<file path="src/rtl/pmp_fault_ctrl_pkg.sv">
// Shared definitions for the PMP fault controller: request mode encodings,
// mcause access-fault codes, the controller state type and a mode-to-cause
// helper used when a fault is captured.
package pmp_fault_ctrl_pkg;

  // Request mode encodings carried alongside each checked request
  localparam logic [1:0] PMP_MODE_NONE  = 2'b00;
  localparam logic [1:0] PMP_MODE_LOAD  = 2'b01;
  localparam logic [1:0] PMP_MODE_STORE = 2'b10;
  localparam logic [1:0] PMP_MODE_FETCH = 2'b11;

  // mcause codes for the three access-fault flavours
  localparam logic [3:0] EXC_INSTR_ACCESS_FAULT = 4'd1;
  localparam logic [3:0] EXC_LOAD_ACCESS_FAULT  = 4'd5;
  localparam logic [3:0] EXC_STORE_ACCESS_FAULT = 4'd7;

  // Controller states: idle, exception offered to the trap unit, and
  // exception accepted but the pipeline not yet flushed
  typedef enum logic [1:0] {
    IDLE       = 2'd0,
    PEND       = 2'd1,
    WAIT_FLUSH = 2'd2
  } pmp_fault_state_e;

  // Maps a request mode to its access-fault cause; NONE never faults, so
  // it maps to zero purely as a safe default
  function automatic logic [3:0] modeToCause(input logic [1:0] mode);
    logic [3:0] cause;
    case (mode)
      PMP_MODE_FETCH: cause = EXC_INSTR_ACCESS_FAULT;
      PMP_MODE_LOAD:  cause = EXC_LOAD_ACCESS_FAULT;
      PMP_MODE_STORE: cause = EXC_STORE_ACCESS_FAULT;
      default:        cause = 4'd0;
    endcase
    return cause;
  endfunction

endpackage

</file>
<file path="src/rtl/pmp_fault_ctrl_pick.sv">
// pmp_fault_pick: combinational lowest-index priority picker. Given the
// per-channel fault vector it reports whether any channel faulted, which
// one wins (index 0 highest priority), and that channel's cause and address.
module pmp_fault_pick
  import pmp_fault_ctrl_pkg::*;
#(
  parameter int REQ_CHANNEL_NUM = 3,
  parameter int ADDR_WIDTH      = 32,
  parameter int IDX_W           = (REQ_CHANNEL_NUM > 1) ? $clog2(REQ_CHANNEL_NUM) : 1
) (
  input  logic [REQ_CHANNEL_NUM-1:0]            fault_i,
  input  logic [REQ_CHANNEL_NUM*ADDR_WIDTH-1:0] addr_i,
  input  logic [REQ_CHANNEL_NUM*2-1:0]          mode_i,
  output logic                                  hit_o,
  output logic [IDX_W-1:0]                      idx_o,
  output logic [3:0]                            cause_o,
  output logic [ADDR_WIDTH-1:0]                 addr_o
);

  // Scan from the highest index down so the lowest faulting index is the
  // last assignment and therefore wins
  always_comb begin
    hit_o   = 1'b0;
    idx_o   = '0;
    cause_o = '0;
    addr_o  = '0;
    for (int i = REQ_CHANNEL_NUM - 1; i >= 0; i--) begin
      if (fault_i[i]) begin
        hit_o   = 1'b1;
        idx_o   = IDX_W'(i);
        cause_o = modeToCause(mode_i[2*i +: 2]);
        addr_o  = addr_i[ADDR_WIDTH*i +: ADDR_WIDTH];
      end
    end
  end

endmodule

</file>
<file path="src/rtl/pmp_fault_ctrl.sv">
// pmp_fault_ctrl: sits behind the PMP checker, kills failing accesses,
// captures the highest-priority fault and offers it to the trap unit as an
// access-fault exception over a valid/ready handshake. All accesses stay
// killed from capture until the trap unit flushes the pipeline.
// Optional build macro PMP_FAULT_CNT_EN adds saturating per-class fault
// counters on fault_cnt; without it fault_cnt is tied to zero.
module pmp_fault_ctrl
  import pmp_fault_ctrl_pkg::*;
#(
  parameter int REQ_CHANNEL_NUM = 3,
  parameter int ADDR_WIDTH      = 32,
  parameter int CNT_WIDTH       = 16
) (
  input  logic                                  clk,
  input  logic                                  rst_n,
  input  logic [REQ_CHANNEL_NUM-1:0]            v_req_vld,
  input  logic [REQ_CHANNEL_NUM*ADDR_WIDTH-1:0] v_req_addr,
  input  logic [REQ_CHANNEL_NUM*2-1:0]          v_req_mode,
  input  logic [REQ_CHANNEL_NUM-1:0]            v_pass,
  output logic [REQ_CHANNEL_NUM-1:0]            v_req_kill,
  output logic                                  exc_vld,
  input  logic                                  exc_rdy,
  output logic [3:0]                            exc_cause,
  output logic [ADDR_WIDTH-1:0]                 exc_tval,
  input  logic                                  flush,
  output logic [3*CNT_WIDTH-1:0]                fault_cnt
);

  localparam int IDX_W = (REQ_CHANNEL_NUM > 1) ? $clog2(REQ_CHANNEL_NUM) : 1;

  pmp_fault_state_e            state_q, state_d;
  logic [3:0]                  excCause_q, excCause_d;
  logic [ADDR_WIDTH-1:0]       excTval_q, excTval_d;
  logic [REQ_CHANNEL_NUM-1:0]  chanFault;
  logic                        selHit;
  logic [IDX_W-1:0]            selIdx;
  logic [3:0]                  selCause;
  logic [ADDR_WIDTH-1:0]       selAddr;

  // A channel faults only when it carries a real access that the PMP rejected
  always_comb begin
    chanFault = '0;
    for (int i = 0; i < REQ_CHANNEL_NUM; i++) begin
      chanFault[i] = v_req_vld[i] & (v_req_mode[2*i +: 2] != PMP_MODE_NONE) & ~v_pass[i];
    end
  end

  pmp_fault_pick #(
    .REQ_CHANNEL_NUM (REQ_CHANNEL_NUM),
    .ADDR_WIDTH      (ADDR_WIDTH),
    .IDX_W           (IDX_W)
  ) u_pick (
    .fault_i (chanFault),
    .addr_i  (v_req_addr),
    .mode_i  (v_req_mode),
    .hit_o   (selHit),
    .idx_o   (selIdx),
    .cause_o (selCause),
    .addr_o  (selAddr)
  );

  // Picker sanity: the chosen channel really faulted and no lower index did
  assert property (@(posedge clk) disable iff (!rst_n)
    selHit |-> (chanFault[selIdx] &&
                ((chanFault & ((REQ_CHANNEL_NUM'(1) << selIdx) - REQ_CHANNEL_NUM'(1))) == '0)));

  // Kill faulting accesses immediately, and everything once a fault is held
  assign v_req_kill = v_req_vld & (chanFault | {REQ_CHANNEL_NUM{state_q != IDLE}});

  // Next-state logic: capture in IDLE, offer in PEND, wait for flush after
  always_comb begin
    state_d    = state_q;
    excCause_d = excCause_q;
    excTval_d  = excTval_q;
    case (state_q)
      IDLE: begin
        if (selHit && !flush) begin
          excCause_d = selCause;
          excTval_d  = selAddr;
          state_d    = PEND;
        end
      end
      PEND: begin
        if (flush) begin
          state_d = IDLE;
        end else if (exc_rdy) begin
          state_d = WAIT_FLUSH;
        end
      end
      WAIT_FLUSH: begin
        if (flush) begin
          state_d = IDLE;
        end
      end
      default: state_d = IDLE;
    endcase
  end

  // State and captured exception registers
  always_ff @(posedge clk or negedge rst_n) begin
    if (!rst_n) begin
      state_q    <= IDLE;
      excCause_q <= '0;
      excTval_q  <= '0;
    end else begin
      state_q    <= state_d;
      excCause_q <= excCause_d;
      excTval_q  <= excTval_d;
    end
  end

  assign exc_vld   = (state_q == PEND);
  assign exc_cause = excCause_q;
  assign exc_tval  = excTval_q;

`ifdef PMP_FAULT_CNT_EN
  logic [2:0]           classHit;
  logic [CNT_WIDTH-1:0] cnt_q [3];
  logic [CNT_WIDTH-1:0] cnt_d [3];

  // Flag which fault classes (0 fetch, 1 load, 2 store) occurred this cycle
  always_comb begin
    classHit = '0;
    for (int i = 0; i < REQ_CHANNEL_NUM; i++) begin
      if (chanFault[i]) begin
        case (v_req_mode[2*i +: 2])
          PMP_MODE_FETCH: classHit[0] = 1'b1;
          PMP_MODE_LOAD:  classHit[1] = 1'b1;
          PMP_MODE_STORE: classHit[2] = 1'b1;
          default:        ;
        endcase
      end
    end
  end

  // Saturating increment, at most one per class per cycle
  always_comb begin
    for (int k = 0; k < 3; k++) begin
      cnt_d[k] = cnt_q[k];
      if (classHit[k] && (cnt_q[k] != '1)) begin
        cnt_d[k] = cnt_q[k] + 1'b1;
      end
    end
  end

  // Counter registers; only reset clears them, flush does not
  always_ff @(posedge clk or negedge rst_n) begin
    if (!rst_n) begin
      for (int k = 0; k < 3; k++) begin
        cnt_q[k] <= '0;
      end
    end else begin
      for (int k = 0; k < 3; k++) begin
        cnt_q[k] <= cnt_d[k];
      end
    end
  end

  assign fault_cnt = {cnt_q[2], cnt_q[1], cnt_q[0]};
`else
  assign fault_cnt = '0;
`endif

endmodule

</file>
<file path="config.mk">
export PLATFORM = asap7
export DESIGN_NAME = pmp_fault_ctrl
export DESIGN_NICKNAME = d
export VERILOG_FILES = /design/src/rtl/pmp_fault_ctrl_pkg.sv /design/src/rtl/pmp_fault_ctrl_pick.sv /design/src/rtl/pmp_fault_ctrl.sv
export SDC_FILE = /design/constraint.sdc
export NUM_CORES = 1
export LEC_CHECK = 0
export BUFFER_PORTS_ARGS = -buffer_cell BUFx2_ASAP7_75t_R
export CORE_MARGIN = 2.5
export CORE_UTILIZATION = 45
export CORNER = TC
export DETAILED_ROUTE_END_ITERATION = 12
export GPL_TIMING_DRIVEN = 0
export PLACE_DENSITY = 0.79
export RECOVER_POWER = 50
export SYNTH_ARGS = -nofsm -noshare
export SYNTH_HDL_FRONTEND = slang
export SYNTH_HIERARCHICAL = 1
export SYNTH_MINIMUM_KEEP_SIZE = 0
export SYNTH_SLANG_ARGS = --single-unit
</file>
<file path="constraint.sdc">
# times in ps, capacitances in fF
create_clock -name clk -period 375 [get_ports clk]
set_clock_uncertainty 15 [all_clocks]
set_input_delay 18.75 -clock clk [delete_from_list [all_inputs] [get_ports clk]]
set_output_delay 18.75 -clock clk [all_outputs]
set_load 1 [all_outputs]
</file>
==> results of run 1 <==
## per-layer routing
layer  routed length (um)  part of all wire, %  vias to the layer above
M1                      -                    -                     1783
M2                    509                   31                     2245
M3                    662                   41                      374
M4                    298                   18                      108
M5                    151                  9.3                        0
M6                      0                    0                        0
M7                      0                    0                        -
## sequential cells by signal (all words and copies together) (netlist names)
register	flops
exc_cause	4
exc_tval	32
state_q	2
## report_power, final
group          total [mW]  internal, mW  switching (mW)
clock              0.0584        0.0225          0.0359
combinational       0.197         0.107          0.0897
sequential          0.131         0.123         0.00816
## per-stage QoR
step	setup slack [ps]	instance area [sq um]	instances	utilization, %	power, mW
2_1_floorplan	88.4	52.4	522	-	0.262
3_3_place_gp	39.2	65.6	747	63.3	0.329
3_5_place_dp	38.4	65.6	747	63.3	0.331
4_1_cts	94.4	66.3	756	64.0	0.389
5_1_grt	86.6	66.4	757	64.1	0.405
6_report	92.3	66.4	757	64.1	0.386
## cells in the final DEF (no fill, tap or decap), drive strengths merged, types with 2 or more instances in the layout
cell type  instances
BUF              243
TIELO             49
OR3                4
INV               47
AND2             101
AND4              38
AND3               4
DFFASRHQN         38
NOR2               3
OA21              10
AO21             102
XNOR2              2
TIEHI             38
NAND2              2
## critical path, cell delays in order
cell	delay [ps]
BUFx2	15
INVx1	7
OA21x2	23
AND2x2	22
BUFx3	26
BUFx2	36
OR3x1	26
BUFx2	33
BUFx2	40
AND4x1	36
AO21x2	18
## area by class of cell
type	count	share of cell area [%]
timing repair buffer	155	17.0
buffer	82	10.4
tie	87	5.73
tap	74	3.25
sequential	38	21.7
inverter	47	3.16
multi-input combinational	268	37.9
clock buffer	6	0.812
## final timing paths
kind                          startpoint           end  slack (ps)
max                            v_pass[0]  exc_tval[23]          92
min                                rst_n  exc_tval[16]           5
max reg2reg                   state_q[1]  exc_tval[18]         126
max in group asynchronous          rst_n  exc_cause[1]         301
min reg2reg                  exc_tval[8]   exc_tval[8]          54
min in group clk           v_req_addr[0]   exc_tval[0]          15
==> impl_metrics.ini, run 1 <==
[setup_path]
crit_path_start_kind = primary input
required_ps = 396
crit_fanout = 10
cp.arrival_ps = 304
crit_type = in2reg
endpoint_kind = register
reg2reg_depth = 5

[grt]
use_m2_pct = 14.6
use_m3_pct = 14.3
track_usage_pct = 8.07
grt_pass1_vias = 4405
grt_pass1_wl_um = 2430
grt_busiest_layer = M2
m4_usage_pct = 6.78
grt_max_degree = 39
grt-ovfl-total = 0

[sta]
setup_violations = 0
min_period_ps = 283
whs_ps = 4.58
max_slew_margin_pct = 47.7
finalHoldViolations = 0
fin_tns_setup_ps = 0
timing.final.crit_share_pct = 75.4
max_clock_freq_ghz = 3.54
drv_slew = 0
tightest_slew_ps = 167
rsz0062_at_grt = false

[die]
core.rowCount = 37
die_y_um = 15.4
ioPinCount = 200
fp.dieArea_sq_um = 237
core_area_sq_um = 104
start_util_pct = 47.1
chipWidth_um = 15.4

[layout]
n_fill_cell = 635
final_net_count = 796
seq_area_sq_um = 14.4
area_growth_syn_to_layout_pct = 36.3
multiInputGateArea_sq_um = 25.2
diodes = 0
layout-drive-gt1-share_pct = 58.4

[detailed_routing]
wire_per_inst_um = 2.14
dr.pass1.iters = 4
num_vias = 4510
final_antenna_net_count = 0
drc_errors = 0
drt-initial-drc-count = 57
totalWireLength_um = 1620
routed_via_density = 5.96

[clock_tree]
ctsRootBufferMaster = BUFx2
post-cts-setup-buffers = 0
numClockSinks = 38
cts_inserted_buffers = 5
clk_latency_ps = 52
clock_tree.buffer_depth = 2
hold_buffers = 3
cts_resized = 0
htreeDepth = 2
path_clk_slew_ps = 32
cts_tree = built

[placement]
gp_congestion = 0.536
dpl.hpwl_um = 1380
io_buffers = 151

[power]
p_per_area_nw_per_um2 = 5820
cellLeakagePower_nw = 60.8
peakVddDrop_uv = 2260

[synth]
yosys_warnings = 33
netlist_instances = 438
syn_area_sq_um = 48.7
syn_area_per_cell_sq_um = 0.111

[worst_hold_path]
holdCritPathClass = in2async

[run]
cap_viol_max_count = 0

[status]
status = finished, final reports clean
Power figures use the tool's default switching activity.
==> run 2, diff against run 1 <==
- ABC_AREA: unset -> 1
- CORE_UTILIZATION: 45 -> 44
- clock period: 375 -> 245 ps (I/O delays scaled with it)
==> run 2 against run 1 <==
Against the previous run:
- the flow now finishes with violations (negative hold slack)
- die area grew 7.5%
- critical path type is now reg2reg
- non-clock buffer count grew 75
- register-to-register slack lost 120 ps
- global-route usage shrank 0.75 points
- clock power grew 130%
==> impl_metrics.ini, run 2 <==
[run]
cap_viol_max_count = 0

[placement]
gp_congestion = 0.538
post-place-ws_ps = -96.6
dpl.hpwl_um = 1300
numPlacedInstances = 715
dpl_cell_area_sq_um = 70.0
io_buffers = 151

[clock_tree]
path_clk_slew_ps = 22
cts_tree = built
cts_inserted_buffers = 5
ctsRootBufferMaster = BUFx4
clk_latency_ps = 54
clock_tree.buffer_depth = 2
numClockSinks = 38
htreeDepth = 2

[setup_path]
endpoint_kind = register
reg2reg_depth = 6
max_stage_delay_ps = 66
path_cells = AND2x4, BUFx3, NAND2x2, BUFx3, NAND2x1, NAND2x1
critical-path-top-delay-family = simple AND/OR/NAND/NOR gates
required_ps = 268
slowest_stage = DFFASRHQNx1
cp.depth = 6
crit_fanout = 7
crit_path_start_kind = register
crit_buf_inv = 2
cp.arrival_ps = 261
crit_type = reg2reg

[grt]
track_usage_pct = 7.33
grt_pass1_wl_um = 2400
grt_max_degree = 39
grt-ovfl-total = 0
grt_pass1_vias = 4526

[synth]
ys.flop_type = DFFASRHQNx1
synth_seq_area_share_pct = 27.2
synthAdderAreaFrac_pct = 0
synth-xor-area-share_pct = 0
synth_top_area_cell = DFFASRHQNx1
synth_seq_cells = 38
async_flop_share_pct = 100
syn_area_per_cell_sq_um = 0.132
synth.most_common_cell = NAND2x2
synth_top_cell_area_share_pct = 27.2
syn_area_sq_um = 53.0
synth_comb_area_leader = simple AND/OR/NAND/NOR gates
netlist_instances = 402
yosys-top-cells-area = DFFASRHQNx1 27%, NAND2x2 17%, NAND3x1 11%
synth_compound_area_share_pct = 19.2
yosys_warnings = 33
synthSimpleGateAreaFrac_pct = 33.7
synth_cell_types = 27
synth_commonest_cells = 60 x NAND2x2, 58 x BUFx2, 49 x INVx1

[sta]
drv_slew = 0
tightest_slew_ps = 185
whs_ps = -1.19
setup_slack_ps = 7.05
rsz0062_at_grt = false
max_slew_margin_pct = 42.2
timing.final.crit_share_pct = 97.1
max_clock_freq_ghz = 4.20
setup_violations = 0
fin_tns_setup_ps = 0
finalHoldViolations = 2
min_period_ps = 238

[layout]
area_growth_syn_to_layout_pct = 47.0
n_fill_cell = 612
diodes = 0
layout_common_cells = 293 x BUFx2, 60 x NAND2x2, 49 x TIELOx1
largest_reg_flops = 32
design_area_sq_um = 77.9
utilization_pct = 67.8
final_common_cell = BUFx2
layout-drive-gt1-share_pct = 57.0
final_cells = 815
final_net_count = 848

[detailed_routing]
wire_per_inst_um = 1.92
num_vias = 4371
dr.pass1.iters = 3
drt-initial-drc-count = 119
totalWireLength_um = 1570
routed_via_density = 5.36
final_antenna_net_count = 0
drc_errors = 0

[status]
status = finished with violations
failed_checks = negative hold slack

[die]
start_util_pct = 46.1
ioPinCount = 200
chipWidth_um = 16.0
die_y_um = 16.0
fp.dieArea_sq_um = 255
core.rowCount = 39
core_area_sq_um = 115

[power]
p_per_area_nw_per_um2 = 9720
cellLeakagePower_nw = 66.0
power_uw = 757
peakVddDrop_uv = 4890

[worst_hold_path]
holdCritPathClass = in2async
==> run 2: cell types whose count changed in the layout (fill, tap and decap cells not counted), moves of 30 or more <==
| cell | previous run | this run |
|---|---|---|
| AOI22x1 | 0 | 32 |
| NAND3x1 | 0 | 36 |
| BUFx2 | 227 | 293 |
| AO21x1 | 62 | 3 |
| NAND2x2 | 1 | 60 |
| AO21x2 | 40 | 0 |
| AND4x1 | 38 | 0 |
| INVx2 | 0 | 30 |
| AND2x2 | 100 | 1 |
| OAI21x1 | 0 | 41 |
==> run 2: final cells by class <==
type / instances / area, sq um / area share, %
flip-flops and latches: 38 / 14.4 / 18.5
plain buffers: 68 / 6.27 / 8.05
clock buffers: 8 / 1.04 / 1.33
tie cells: 87 / 3.81 / 4.89
inverters: 81 / 4.13 / 5.30
multi-input cells: 211 / 28.1 / 36.0
well taps: 78 / 2.27 / 2.92
repair buffers: 244 / 17.9 / 23.0
==> run 2: path summary, 6_finish.rpt <==
kind	start	to	slack, ps
worst max-delay path	state_q[1]	exc_tval[14]	7
min in group clk	v_req_addr[74]	exc_tval[10]	0.07
worst max register to register	state_q[1]	exc_tval[14]	7
worst min-delay path	rst_n	exc_tval[6]	-1
worst min register to register	exc_tval[30]	exc_tval[30]	53
max in group asynchronous	rst_n	exc_tval[28]	171
==> run 2: repair_timing <==
action	in CTS	in global routing
hold buffers	87	0
gates resized for setup	3	4
endpoints found under the hold margin	73	0
setup buffers	6	0
setup endpoints to repair	40	4
pin swaps	3	4
==> run 2: cells by family (layout without fill, tap and decap cells) <==
kind of cell,count (synthesis),in the layout
compound gates,80,80
simple gates,131,131
other cells,3,87
buf+inv,150,401
flops,38,38
==> run 2: tightest hold or removal path, stage by stage <==
cell   delay [ps]
BUFx2          13
BUFx2          16
BUFx2          71
==> run 2: power breakdown <==
part           total [mW]  switching [mW]  internal [mW]
Combinational       0.408           0.231          0.177
Clock               0.137          0.0598         0.0776
Sequential          0.212          0.0184          0.193
==> run 2: per-layer routing <==
| metal | wire [um] | part of all wire [%] | track usage, % |
|---|---|---|---|
| M6 | 0 | 0 | 0 |
| M7 | 0 | 0 | 0 |
| M3 | 687 | 44 | 13.9 |
| M5 | 197 | 13 | 5.42 |
| M2 | 454 | 29 | 12.0 |
| M4 | 227 | 14 | 5.09 |
